`src/rtl/uart_fifo_core.sv`:
```
// Full-duplex UART core: runtime baud divisor, 5..8 data bits, optional parity,
// 1/2 stop bits, TX/RX first-word fall-through FIFOs and sticky error flags.

// Synchronous FIFO with power-of-2 depth and an extra wrap bit on each pointer.
// The parent decides acceptance; push and pop arrive already qualified.
module uart_sync_fifo #(
    parameter int WIDTH = 8,
    parameter int DEPTH = 16
) (
    input  logic                   CLK,
    input  logic                   RST,
    input  logic                   push,
    input  logic                   pop,
    input  logic [WIDTH-1:0]       wdata,
    output logic [WIDTH-1:0]       rdata,
    output logic                   full,
    output logic [$clog2(DEPTH):0] level
);
    localparam int AW = $clog2(DEPTH);

    logic [WIDTH-1:0] mem [DEPTH];
    logic [AW:0]      wr_ptr;
    logic [AW:0]      rd_ptr;

    // Pointer advance on qualified push/pop
    always_ff @(posedge CLK) begin
        // NOTE: sequential state uses <= so every flop samples pre-edge values.
        if (RST) begin
            wr_ptr <= '0;
            rd_ptr <= '0;
        end else begin
            if (push) wr_ptr <= wr_ptr + 1'b1;
            if (pop)  rd_ptr <= rd_ptr + 1'b1;
        end
    end

    // Storage write
    // NOTE: the array has no reset; occupancy comes from the pointers alone.
    always_ff @(posedge CLK) begin
        if (push) mem[wr_ptr[AW-1:0]] <= wdata;
    end

    assign rdata = mem[rd_ptr[AW-1:0]];
    assign full  = (wr_ptr[AW] != rd_ptr[AW]) && (wr_ptr[AW-1:0] == rd_ptr[AW-1:0]);
    assign level = wr_ptr - rd_ptr;
endmodule

module uart_fifo_core #(
    parameter int DATA_BITS   = 8,
    parameter int FIFO_DEPTH  = 16,
    parameter int DIV_W       = 16,
    parameter int SYNC_STAGES = 2
) (
    input  logic                        CLK,
    input  logic                        RST,
    input  logic                        clk_en,
    input  logic [DIV_W-1:0]            baud_div,
    input  logic [1:0]                  data_len,
    input  logic                        parity_en,
    input  logic                        parity_odd,
    input  logic                        two_stop,
    input  logic                        rx_serial,
    output logic                        tx_serial,
    input  logic [DATA_BITS-1:0]        tx_data,
    input  logic                        tx_wr,
    output logic                        tx_full,
    output logic                        tx_busy,
    output logic [DATA_BITS-1:0]        rx_data,
    input  logic                        rx_rd,
    output logic                        rx_empty,
    output logic [$clog2(FIFO_DEPTH):0] rx_level,
    output logic [2:0]                  err_flags,
    input  logic                        err_clr
);
    localparam int LW = $clog2(FIFO_DEPTH) + 1;

    typedef enum logic [2:0] {TX_IDLE, TX_START, TX_DATA, TX_PARITY, TX_STOP} tx_state_t;
    typedef enum logic [2:0] {RX_IDLE, RX_START, RX_DATA, RX_PARITY, RX_STOP, RX_BREAK} rx_state_t;

    // Runtime data width: data_len+5, capped at DATA_BITS
    function automatic logic [3:0] frame_bits(input logic [1:0] len);
        logic [3:0] n;
        n = {2'b00, len} + 4'd5;
        if (n > 4'(DATA_BITS)) n = 4'(DATA_BITS);
        return n;
    endfunction

    function automatic logic [DATA_BITS-1:0] len_mask(input logic [3:0] n);
        logic [DATA_BITS-1:0] m;
        for (int i = 0; i < DATA_BITS; i++) m[i] = (i < int'(n));
        return m;
    endfunction

    // ---------------- TX ----------------
    tx_state_t            tx_state, tx_next;
    logic [DIV_W-1:0]     tx_div, tx_cnt;
    logic [3:0]           tx_nbits, tx_bit_idx;
    logic                 tx_par_en, tx_two_stop, tx_par_bit, tx_stop_idx;
    logic [DATA_BITS-1:0] tx_shift, tx_head;
    logic [LW-1:0]        tx_level;
    logic                 tx_fifo_empty, tx_bit_end, tx_pop, tx_push, tx_serial_d;

    assign tx_push       = tx_wr && !tx_full;
    assign tx_fifo_empty = (tx_level == '0);
    assign tx_bit_end    = clk_en && (tx_cnt == tx_div - 1'b1);
    assign tx_busy       = (tx_state != TX_IDLE) || !tx_fifo_empty;

    uart_sync_fifo #(.WIDTH(DATA_BITS), .DEPTH(FIFO_DEPTH)) u_tx_fifo (
        .CLK   (CLK),
        .RST   (RST),
        .push  (tx_push),
        .pop   (tx_pop),
        .wdata (tx_data),
        .rdata (tx_head),
        .full  (tx_full),
        .level (tx_level)
    );

    // TX state register
    always_ff @(posedge CLK) begin
        if (RST) tx_state <= TX_IDLE;
        else     tx_state <= tx_next;
    end

    // TX next state; stop chains straight into the next start when data waits
    always_comb begin
        // NOTE: default first so no path leaves tx_next unassigned (no latch).
        tx_next = tx_state;
        unique case (tx_state)
            TX_IDLE:   if (clk_en && !tx_fifo_empty) tx_next = TX_START;
            TX_START:  if (tx_bit_end) tx_next = TX_DATA;
            TX_DATA:   if (tx_bit_end && tx_bit_idx == tx_nbits - 1'b1)
                           tx_next = tx_par_en ? TX_PARITY : TX_STOP;
            TX_PARITY: if (tx_bit_end) tx_next = TX_STOP;
            TX_STOP:   if (tx_bit_end && (!tx_two_stop || tx_stop_idx))
                           tx_next = tx_fifo_empty ? TX_IDLE : TX_START;
            default:   tx_next = TX_IDLE;
        endcase
    end

    // TX outputs: FIFO pop on start entry and the next value of the line register
    always_comb begin
        tx_pop      = (tx_next == TX_START) && (tx_state != TX_START);
        tx_serial_d = tx_serial;
        unique case (tx_next)
            TX_IDLE, TX_STOP: tx_serial_d = 1'b1;
            TX_START:         tx_serial_d = 1'b0;
            TX_DATA: begin
                if (tx_state == TX_START) tx_serial_d = tx_shift[0];
                else if (tx_bit_end)      tx_serial_d = tx_shift[1];
            end
            TX_PARITY:        tx_serial_d = tx_par_bit;
            default:          tx_serial_d = 1'b1;
        endcase
    end

    // TX datapath: per-frame config latch, bit timer, shifter, line register
    always_ff @(posedge CLK) begin
        if (RST) begin
            tx_serial   <= 1'b1;
            tx_div      <= '0;
            tx_cnt      <= '0;
            tx_nbits    <= '0;
            tx_bit_idx  <= '0;
            tx_par_en   <= 1'b0;
            tx_two_stop <= 1'b0;
            tx_par_bit  <= 1'b0;
            tx_stop_idx <= 1'b0;
            tx_shift    <= '0;
        end else begin
            tx_serial <= tx_serial_d;
            if (tx_pop) begin
                tx_div      <= baud_div;
                tx_nbits    <= frame_bits(data_len);
                tx_par_en   <= parity_en;
                tx_two_stop <= two_stop;
                tx_par_bit  <= (^(tx_head & len_mask(frame_bits(data_len)))) ^ parity_odd;
                tx_shift    <= tx_head;
                tx_cnt      <= '0;
                tx_bit_idx  <= '0;
                tx_stop_idx <= 1'b0;
            end else if (clk_en && tx_state != TX_IDLE) begin
                if (tx_bit_end) begin
                    tx_cnt <= '0;
                    if (tx_state == TX_DATA) begin
                        tx_shift   <= tx_shift >> 1;
                        tx_bit_idx <= tx_bit_idx + 1'b1;
                    end
                    if (tx_state == TX_STOP) tx_stop_idx <= 1'b1;
                end else begin
                    tx_cnt <= tx_cnt + 1'b1;
                end
            end
        end
    end

    // ---------------- RX ----------------
    rx_state_t            rx_state, rx_next;
    logic [SYNC_STAGES-1:0] rx_sync;
    logic                 rx_s, rx_prev;
    logic [DIV_W-1:0]     rx_div, rx_cnt;
    logic [3:0]           rx_nbits, rx_bit_idx;
    logic                 rx_par_en, rx_par_odd, rx_par_acc;
    logic [DATA_BITS-1:0] rx_shift, rx_word;
    logic                 rx_sample, rx_push, rx_push_ok, rx_pop, rx_full;
    logic [2:0]           err_set;

    assign rx_s      = rx_sync[SYNC_STAGES-1];
    assign rx_empty  = (rx_level == '0);
    assign rx_pop    = rx_rd && !rx_empty;
    assign rx_sample = clk_en && ((rx_state == RX_START) ? (rx_cnt == (rx_div >> 1) - 1'b1)
                                                         : (rx_cnt == rx_div - 1'b1));

    uart_sync_fifo #(.WIDTH(DATA_BITS), .DEPTH(FIFO_DEPTH)) u_rx_fifo (
        .CLK   (CLK),
        .RST   (RST),
        .push  (rx_push_ok),
        .pop   (rx_pop),
        .wdata (rx_word),
        .rdata (rx_data),
        .full  (rx_full),
        .level (rx_level)
    );

    // Input synchroniser and tick-rate edge history
    always_ff @(posedge CLK) begin
        if (RST) begin
            rx_sync <= '1;
            rx_prev <= 1'b1;
        end else begin
            rx_sync <= {rx_sync[SYNC_STAGES-2:0], rx_serial};
            if (clk_en) rx_prev <= rx_s;
        end
    end

    // RX state register
    always_ff @(posedge CLK) begin
        if (RST) rx_state <= RX_IDLE;
        else     rx_state <= rx_next;
    end

    // RX next state: half-bit start validation, then centre sampling
    always_comb begin
        rx_next = rx_state;
        unique case (rx_state)
            RX_IDLE:   if (clk_en && rx_prev && !rx_s) rx_next = RX_START;
            RX_START:  if (rx_sample) rx_next = rx_s ? RX_IDLE : RX_DATA;
            RX_DATA:   if (rx_sample && rx_bit_idx == rx_nbits - 1'b1)
                           rx_next = rx_par_en ? RX_PARITY : RX_STOP;
            RX_PARITY: if (rx_sample) rx_next = RX_STOP;
            RX_STOP:   if (rx_sample) rx_next = rx_s ? RX_IDLE : RX_BREAK;
            RX_BREAK:  if (clk_en && rx_s) rx_next = RX_IDLE;
            default:   rx_next = RX_IDLE;
        endcase
    end

    // RX outputs: byte push at a good stop bit and error set pulses
    always_comb begin
        rx_word    = rx_shift >> (4'(DATA_BITS) - rx_nbits);
        rx_push    = (rx_state == RX_STOP) && rx_sample && rx_s;
        rx_push_ok = rx_push && (!rx_full || rx_pop);
        err_set[0] = (rx_state == RX_PARITY) && rx_sample && (rx_s != (rx_par_acc ^ rx_par_odd));
        err_set[1] = (rx_state == RX_STOP) && rx_sample && !rx_s;
        err_set[2] = rx_push && rx_full && !rx_pop;
    end

    // RX datapath: per-frame config latch, bit timer, LSB-first shifter, parity
    always_ff @(posedge CLK) begin
        if (RST) begin
            rx_div     <= '0;
            rx_cnt     <= '0;
            rx_nbits   <= '0;
            rx_bit_idx <= '0;
            rx_par_en  <= 1'b0;
            rx_par_odd <= 1'b0;
            rx_par_acc <= 1'b0;
            rx_shift   <= '0;
        end else if (rx_state == RX_IDLE && rx_next == RX_START) begin
            rx_div     <= baud_div;
            rx_nbits   <= frame_bits(data_len);
            rx_par_en  <= parity_en;
            rx_par_odd <= parity_odd;
            rx_par_acc <= 1'b0;
            rx_cnt     <= '0;
            rx_bit_idx <= '0;
            rx_shift   <= '0;
        end else if (clk_en && rx_state != RX_IDLE && rx_state != RX_BREAK) begin
            if (rx_sample) begin
                rx_cnt <= '0;
                if (rx_state == RX_DATA) begin
                    rx_shift   <= {rx_s, rx_shift[DATA_BITS-1:1]};
                    rx_bit_idx <= rx_bit_idx + 1'b1;
                    rx_par_acc <= rx_par_acc ^ rx_s;
                end
            end else begin
                rx_cnt <= rx_cnt + 1'b1;
            end
        end
    end

    // Sticky error flags; a set in the clearing cycle survives
    always_ff @(posedge CLK) begin
        if (RST) err_flags <= '0;
        else     err_flags <= (err_clr ? 3'b000 : err_flags) | err_set;
    end
endmodule

```
`config.mk`:
```
export PLATFORM = asap7
export DESIGN_NAME = uart_fifo_core
export DESIGN_NICKNAME = d
export VERILOG_FILES = /design/src/rtl/uart_fifo_core.sv
export SDC_FILE = /design/constraint.sdc
export NUM_CORES = 1
export LEC_CHECK = 0
export ABC_AREA = 1
export BUFFER_PORTS_ARGS = -buffer_cell BUFx2_ASAP7_75t_R
export CAP_MARGIN = 20
export CORE_MARGIN = 0.5
export CORE_UTILIZATION = 29
export CORNER = TC
export CTS_CLUSTER_SIZE = 14
export DETAILED_ROUTE_END_ITERATION = 10
export PLACE_DENSITY = 0.54
export SLEW_MARGIN = 25
export SYNTH_ARGS = -nofsm -noshare
export SYNTH_HDL_FRONTEND = slang
export SYNTH_HIERARCHICAL = 1
export SYNTH_MINIMUM_KEEP_SIZE = 0
export SYNTH_SLANG_ARGS = --single-unit
export TNS_END_PERCENT = 20
```
`constraint.sdc`:
```
# times in ps, capacitances in fF
create_clock -name CLK -period 720 [get_ports CLK]
set_clock_uncertainty 20 [all_clocks]
set_input_delay 72 -clock CLK [delete_from_list [all_inputs] [get_ports CLK]]
set_output_delay 72 -clock CLK [all_outputs]
set_load 2 [all_outputs]
```
==> results of run 1 <==
[report_power, final]
group | total (mW) | switching [mW] | internal (mW)
registers | 0.790 | 0.0435 | 0.746
clock network | 0.596 | 0.262 | 0.334
logic | 0.758 | 0.456 | 0.302
total | 2.14 | 0.761 | 1.38
[cell usage after synthesis, drive strengths merged (3+ instances only)]
cell type,n
DFFHQN,400
AND5,3
XOR2,78
FA,4
AO21,99
NAND2,535
AND3,60
AOI211,6
AND4,5
OR2,3
AND2,64
INV,248
AOI21,290
OA211,5
OR3,10
OAI21,169
XNOR2,16
NAND3,49
NOR2,189
NOR3,40
BUF,147
OA21,288
[flip-flops by register name, indices dropped and copies added, names as in the netlist, 5 cells and up, named ones only]
name and cells:
tx_shift 8, tx_cnt 16, u_rx_fifo/mem 128, u_tx_fifo/wr_ptr 5, rx_cnt 16, u_rx_fifo/wr_ptr 5, u_tx_fifo/rd_ptr 5, tx_div 16
rx_div 16, u_rx_fifo/rd_ptr 5, u_tx_fifo/mem 128, rx_shift 8
[routing by layer]
metal,wire length (µm),global-route usage [%]
M2,3380,17.9
M4,303,1.02
M5,107,0.901
M6,0,0
M3,3270,12.8
M7,0,0
[area by class of cell]
class                           instances  area (µm²)  area share [%]
Clock buffer                           51        11.7            3.21
Inverter                              248        11.3            3.11
Timing Repair Buffer                  110        8.53            2.34
Clock inverter                          3       0.685           0.188
Sequential cell                       400         117            32.1
Tap cell                              321        9.36            2.57
Multi-Input combinational cell       1923         206            56.5
[per-stage QoR]
step / setup slack, ps / setup TNS (ps)
floorplan: 115 / 0
global placement: 0.464 / 0
detailed placement: -5.82 / -64.6
CTS: 16.0 / 0
global route: 9.20 / 0
finish: 42.7 / 0
[logic make-up after synthesis]
| logic type | Yosys count |
|---|---|
| buffers and inverters | 395 |
| XOR/XNOR | 94 |
| flip-flops | 400 |
| AND/OR/NAND/NOR | 961 |
| adder cells (fa/ha/maj) | 4 |
| AO/OA/AOI/OAI | 863 |
[worst register-to-register path, delay by kind of cell, from the launching register on]
kind,cells,stage delay (ps)
AO/OA/AOI/OAI,3,85
buffers and inverters,1,23
flip-flops,1,78
AND/OR/NAND/NOR,13,453
[how the worst min path moves through the flow]
stage,cells past startpoint,to,start
floorplan,1,rx_sync[1]$_SDFF_PP1_,rx_sync[0]$_SDFF_PP1_
global placement,1,rx_sync[1]$_SDFF_PP1_,rx_sync[0]$_SDFF_PP1_
detailed placement,1,rx_sync[1]$_SDFF_PP1_,rx_sync[0]$_SDFF_PP1_
CTS,5,err_flags[2]$_SDFF_PP0_,err_clr
global route,4,err_flags[1]$_SDFF_PP0_,err_clr
finish,4,err_flags[1]$_SDFF_PP0_,err_clr
[what timing repair did]
item,in CTS,in global routing
hold endpoints to repair,42,0
resized for setup,0,3
hold buffers,36,0
cloned,1,0
endpoints found under the setup margin,40,48
setup buffers,0,0
pin swaps,1,0
==> reports/metrics.csv, run 1 <==
stage,metric,value,unit
timing,hold_slack,7.87,ps
synth,synthSimpleGateAreaFrac,27.5,%
synth,yosys-top-cells-area,"DFFHQNx1 34%, NAND2x1 13%, AOI21x1 9.7%",
detailed_routing,ant_nets,0,
detailed_routing,drtIter0Drc,284,
clock_network,tritoncts,done,
run_status,status,finished clean,
grt,overflow,0,
power_and_ir_drop,ir_drop,2460,µV
timing,finalCritPeriodShare,94.1,%
final_layout,fin_nets,2757,
floorplanning,die_area,1270,µm²
floorplanning,io_pins,56,
final_layout,finish.utilization,30.5,%
power_and_ir_drop,p_per_area,5890,nW/µm²
floorplanning,die_x,35.6,µm
synth,synthAdderAreaFrac,0.235,%
setup_path,crit_type,reg -> reg,
grt,grt_usage,6.71,%
place,dpl.cell_count,2965,
synth,syn_area,348,µm²
setup_path,reg2reg_slack,43,ps
synth,synthArstFlopShare,0,%
clock_network,cts_sinks,400,
setup_path,crit_path_start_kind,flip-flop,
power_and_ir_drop,p_leak,337,nW
synth,synth_comb_area_leader,simple AND/OR/NAND/NOR gates,
floorplanning,initial_core_util,29.1,%
final_layout,area_delta_synth_final,4.67,%
place,placed_area,349,µm²
final_layout,design_area,364,µm²
place,hpwlAfterDp,4.84,mm
floorplanning,die_h,35.6,µm
synth,synth_cell_type_count,47,
setup_path,ff2ff_path_depth,17,
synth,synth-main-ff-cell,DFFHQNx1,
job,cap_violations,0,
timing,rsz0062_at_grt,false,
setup_path,arrival,732,ps
synth,synth-xor-area-share,4.34,%
clock_network,cts_root_buf,BUFx8,
clock_network,clkSlewWorstSetupHoldPaths,14,ps
synth,synth_cells,2717,
setup_path,slowest_stage,DFFHQNx1,
final_layout,fillCellCount,5476,
clock_network,cts_buffers,34,
setup_path,cp.required,775,ps
final_layout,antennaDiodeCount,0,
grt,grt_pass1_vias,19600,
clock_network,clk_latency,96,ps
detailed_routing,wl,7.06,mm
synth,yosysWarnings,34,
clock_network,clk_path_buf_depth,3,
setup_path,cp_common_cell,NAND2x1,
min_path,min_path_type,in -> reg,
setup_path,worstSetupStartpoint,rx_state[0]$_SDFF_PP0_,
setup_path,worst-path-buf-inv,1,
detailed_routing,drc_errors,0,
timing,max_slew_margin,28.8,%
synth,ys_seq_area_share,33.5,%
timing,slew_violations,0,
synth,avgSynthCellArea,0.128,µm²
detailed_routing,vias_per_cell,7.11,
synth,yosysTopAreaCell,DFFHQNx1,
floorplanning,fp.coreArea,1190,µm²
final_layout,fin_cells,3056,
setup_path,worst_setup_path_end_kind,flip-flop,
detailed_routing,dr_total_vias,21700,
detailed_routing,post_drt_wl_per_cell,2.31,µm
detailed_routing,first_pass_iters,4,
setup_path,reg2reg_from,rx_state[0]$_SDFF_PP0_,
setup_path,crit_fanout,16,
timing,final_hold_viol_count,0,
setup_path,path_cells,NOR2x2 > NAND2x2 > OAI21x1 > NAND2x1 > NOR2x2 > INVx3 > NOR2x2 > NAND2x1 > OAI21x1 > NAND2x1 > AND4x1 > NAND3x1 > NOR3x1 > AND3x2 > NAND2x2 > NAND2x1 > OA21x2,
synth,synth.ff_latch_count,400,
synth,syn_nets,2757,
grt,grt_max_degree,70,
place,port-buffer-count,55,
place,gp_congestion,0.543,
synth,yosysTopAreaCellShare,33.5,%
grt,grt_pass1_wl,10.9,mm
floorplanning,rows,128,
final_layout,final_cell_mix,"498 x NAND2x1, 396 x DFFHQNx1, 290 x AOI21x1",
final_layout,final_layout_size_suffix_gt1_share,26.2,%
timing,worst_pin_slew,228,ps
setup_path,crit_cells,17,
setup_path,rr_endpoint,u_rx_fifo/mem[1][7]$_DFFE_PP_,
setup_path,endpoint,u_rx_fifo/mem[1][7]$_DFFE_PP_,
timing,period_minus_slack,677,ps
final_layout,layout_commonest_cell,NAND2x1,
timing,finalSetupViolCount,0,
timing,fmax,1.48,GHz
setup_path,crit_family,simple AND/OR/NAND/NOR gates,
setup_path,critPathMaxStageDelay,78,ps
synth,synth_compound_area_share,27.0,%
clock_network,htreeDepth,2,
power_and_ir_drop,power.total,2.14,mW
Note: power is estimated with default switching activity, not from simulation.
==> run 2, diff against run 1 <==
--- a/config.mk
+++ b/config.mk
@@ -8,12 +8,13 @@
 export ABC_AREA = 1
 export BUFFER_PORTS_ARGS = -buffer_cell BUFx2_ASAP7_75t_R
 export CAP_MARGIN = 20
-export CORE_MARGIN = 0.5
+export CELL_PAD_IN_SITES_DETAIL_PLACEMENT = 0
+export CELL_PAD_IN_SITES_GLOBAL_PLACEMENT = 2
 export CORE_UTILIZATION = 29
 export CORNER = TC
 export CTS_CLUSTER_SIZE = 14
 export DETAILED_ROUTE_END_ITERATION = 10
-export PLACE_DENSITY = 0.54
+export PLACE_DENSITY = 0.7
 export SLEW_MARGIN = 25
 export SYNTH_ARGS = -nofsm -noshare
 export SYNTH_HDL_FRONTEND = slang
==> run 2 against run 1 <==
Against the previous run:
- setup slack lost 8.2 ps
- largest power group unchanged
- sequential share of layout area shrank 0.17 points
- sequential power is essentially flat
- first-iteration DRC count grew 2.8%
- worst hold slack gained 2.4 ps
- highest routed layer unchanged
- maximum frequency shrank 1.2%
- utilization grew 0.40 points
- via count grew 1.0%
- count of clock-buffer cells in the layout shrank 4
- die area grew 5.7%
- critical endpoint is now u_rx_fifo/mem[0][4]$_DFFE_PP_
- combinational power grew 2%
- cell area grew 0.52%
==> reports/metrics.csv, run 2 (synthesized netlist as in run 1, its figures left out) <==
stage,metric,value,unit,change
detailed_routing,post_drt_wl_per_cell,2.38,µm,+2.9%
timing,slew_violations,0,,unchanged
place,gp_congestion,0.559,,+3.0%
final_layout,layout_commonest_cell,NAND2x1,,
timing,period_minus_slack,685,ps,+8.22 ps
final_layout,final_cell_mix,"499 x NAND2x1, 396 x DFFHQNx1, 290 x AOI21x1",,
grt,grt_usage,6.46,%,-0.26 points
detailed_routing,dr_total_vias,21900,,+1.0%
run_status,status,finished clean,,
floorplanning,io_pins,56,,unchanged
setup_path,worstSetupStartpoint,rx_state[0]$_SDFF_PP0_,,
grt,grt_pass1_wl,11.2,mm,+2.7%
power_and_ir_drop,ir_drop,2310,µV,-6.3%
grt,grt_pass1_vias,20500,,+4.7%
setup_path,worst_setup_path_end_kind,flip-flop,,
clock_network,htreeDepth,2,,unchanged
timing,fmax,1.46,GHz,-1.2%
place,port-buffer-count,55,,unchanged
floorplanning,rows,127,,-0.78%
power_and_ir_drop,p_leak,340,nW,+0.90%
floorplanning,die_area,1340,µm²,+5.7%
setup_path,cp.required,774,ps,about the same
floorplanning,fp.coreArea,1190,µm²,-0.78%
grt,grt_max_degree,70,,unchanged
clock_network,cts_sinks,400,,unchanged
clock_network,tritoncts,done,,
detailed_routing,first_pass_iters,4,,unchanged
place,hpwlAfterDp,5.12,mm,+5.7%
detailed_routing,vias_per_cell,7.15,,+0.68%
setup_path,arrival,740,ps,+7 ps
timing,finalSetupViolCount,0,,unchanged
min_path,min_path_type,in -> reg,,
setup_path,crit_type,reg -> reg,,
final_layout,antennaDiodeCount,0,,unchanged
setup_path,reg2reg_slack,35,ps,-8 ps
detailed_routing,drc_errors,0,,unchanged
timing,rsz0062_at_grt,false,,
setup_path,crit_path_start_kind,flip-flop,,
timing,hold_slack,10.3,ps,+2.42 ps
timing,setup-tns-final,0,ps,unchanged
clock_network,clk_latency,95,ps,about the same
final_layout,final_layout_size_suffix_gt1_share,26.6,%,+0.38 points
grt,overflow,0,,unchanged
setup_path,crit_fanout,16,,unchanged
detailed_routing,ant_nets,0,,unchanged
timing,max_slew_margin,35.0,%,+6.2 points
job,cap_violations,0,,unchanged
setup_path,rr_endpoint,u_rx_fifo/mem[0][4]$_DFFE_PP_,,
timing,final_hold_viol_count,0,,unchanged
power_and_ir_drop,power.total,2.15,mW,+0.28%
power_and_ir_drop,p_per_area,5880,nW/µm²,-0.24%
detailed_routing,drtIter0Drc,292,,+2.8%
final_layout,area_delta_synth_final,5.21,%,
floorplanning,initial_core_util,29.3,%,+0.23 points
setup_path,ff2ff_path_depth,17,,unchanged
clock_network,clk_path_buf_depth,3,,unchanged
clock_network,cts_buffers,34,,unchanged
timing,worst_pin_slew,208,ps,-19.8 ps
setup_path,endpoint,u_rx_fifo/mem[0][4]$_DFFE_PP_,,
clock_network,clkSlewWorstSetupHoldPaths,13,ps,about the same
final_layout,fin_nets,2775,,+0.65%
setup_path,reg2reg_from,rx_state[0]$_SDFF_PP0_,,
floorplanning,die_x,36.6,µm,+2.8%
timing,finalCritPeriodShare,95.2,%,+1.1 points
clock_network,cts_root_buf,BUFx8,,
detailed_routing,wl,7.30,mm,+3.3%
floorplanning,die_h,36.6,µm,+2.8%
[run 2: worst min path at each step]
stage                     startpoint                            end  slack, ps  cells past startpoint
2_1_floorplan  rx_sync[0]$_SDFF_PP1_          rx_sync[1]$_SDFF_PP1_         26                      1
3_3_place_gp   rx_sync[0]$_SDFF_PP1_          rx_sync[1]$_SDFF_PP1_         26                      1
3_5_place_dp   rx_sync[0]$_SDFF_PP1_          rx_sync[1]$_SDFF_PP1_         26                      1
4_1_cts                   tx_data[6]  u_tx_fifo/mem[6][6]$_DFFE_PP_        0.1                      2
5_1_grt                   tx_data[6]  u_tx_fifo/mem[6][6]$_DFFE_PP_          5                      2
6_report                  tx_data[6]  u_tx_fifo/mem[5][6]$_DFFE_PP_         10                      2
[run 2: area by class of cell]
class	instances	area [µm²]
Clock buffer	47	11.4
Fill cell	5285	819
Tap cell	318	9.27
Inverter	248	11.3
Sequential cell	400	117
Timing Repair Buffer	128	10.8
Clock inverter	3	0.656
Multi-Input combinational cell	1923	206
[run 2: what timing repair did]
| action | 4_1_cts | 5_1_grt |
|---|---|---|
| gates cloned | 1 | 0 |
| setup buffers | 0 | 0 |
| hold buffers | 51 | 0 |
| endpoints found under the hold margin | 48 | 0 |
| pin swaps | 1 | 0 |
| endpoints found under the setup margin | 49 | 52 |
| resized for setup | 0 | 3 |
[run 2: metal layers]
layer  GRT usage (%)  wire, µm  up-vias
M5             0.991       125        0
M3              12.9      3500      639
M4              1.13       329       84
M7                 0         0        -
M2              16.3      3340    12400
M6                 0         0        0
M1                 -         -     8861
[run 2: per-stage QoR]
step,std cells,area (µm²),util (%),worst slack [ps]
after floorplan,2717,348,-,115
after global placement,2961,349,29.4,1.63
after detailed placement,2963,349,29.5,-8.24
after CTS,3065,365,30.8,6.04
after global routing,3067,366,30.9,0.0456
final,3067,366,30.9,34.5
[run 2: report_power, final]
group          internal, mW  switching [mW]
clock                 0.328           0.260
sequential            0.747          0.0432
combinational         0.308           0.463
[run 2: worst max-delay path, cell delays in order (launching register included)]
cell      delay [ps]
DFFHQNx1          77
NOR2x2            44
NAND2x2           53
OAI21x1           47
NAND2x1           32
NOR2x2            24
INVx3             23
NOR2x2            25
NAND2x1           23
NAND3x1           17
NAND2x1           23
NOR2x1            14
AND4x1            19
NAND3x1           22
NOR3x1            38
AND3x4            44
NAND2x1           65
OA21x2            42
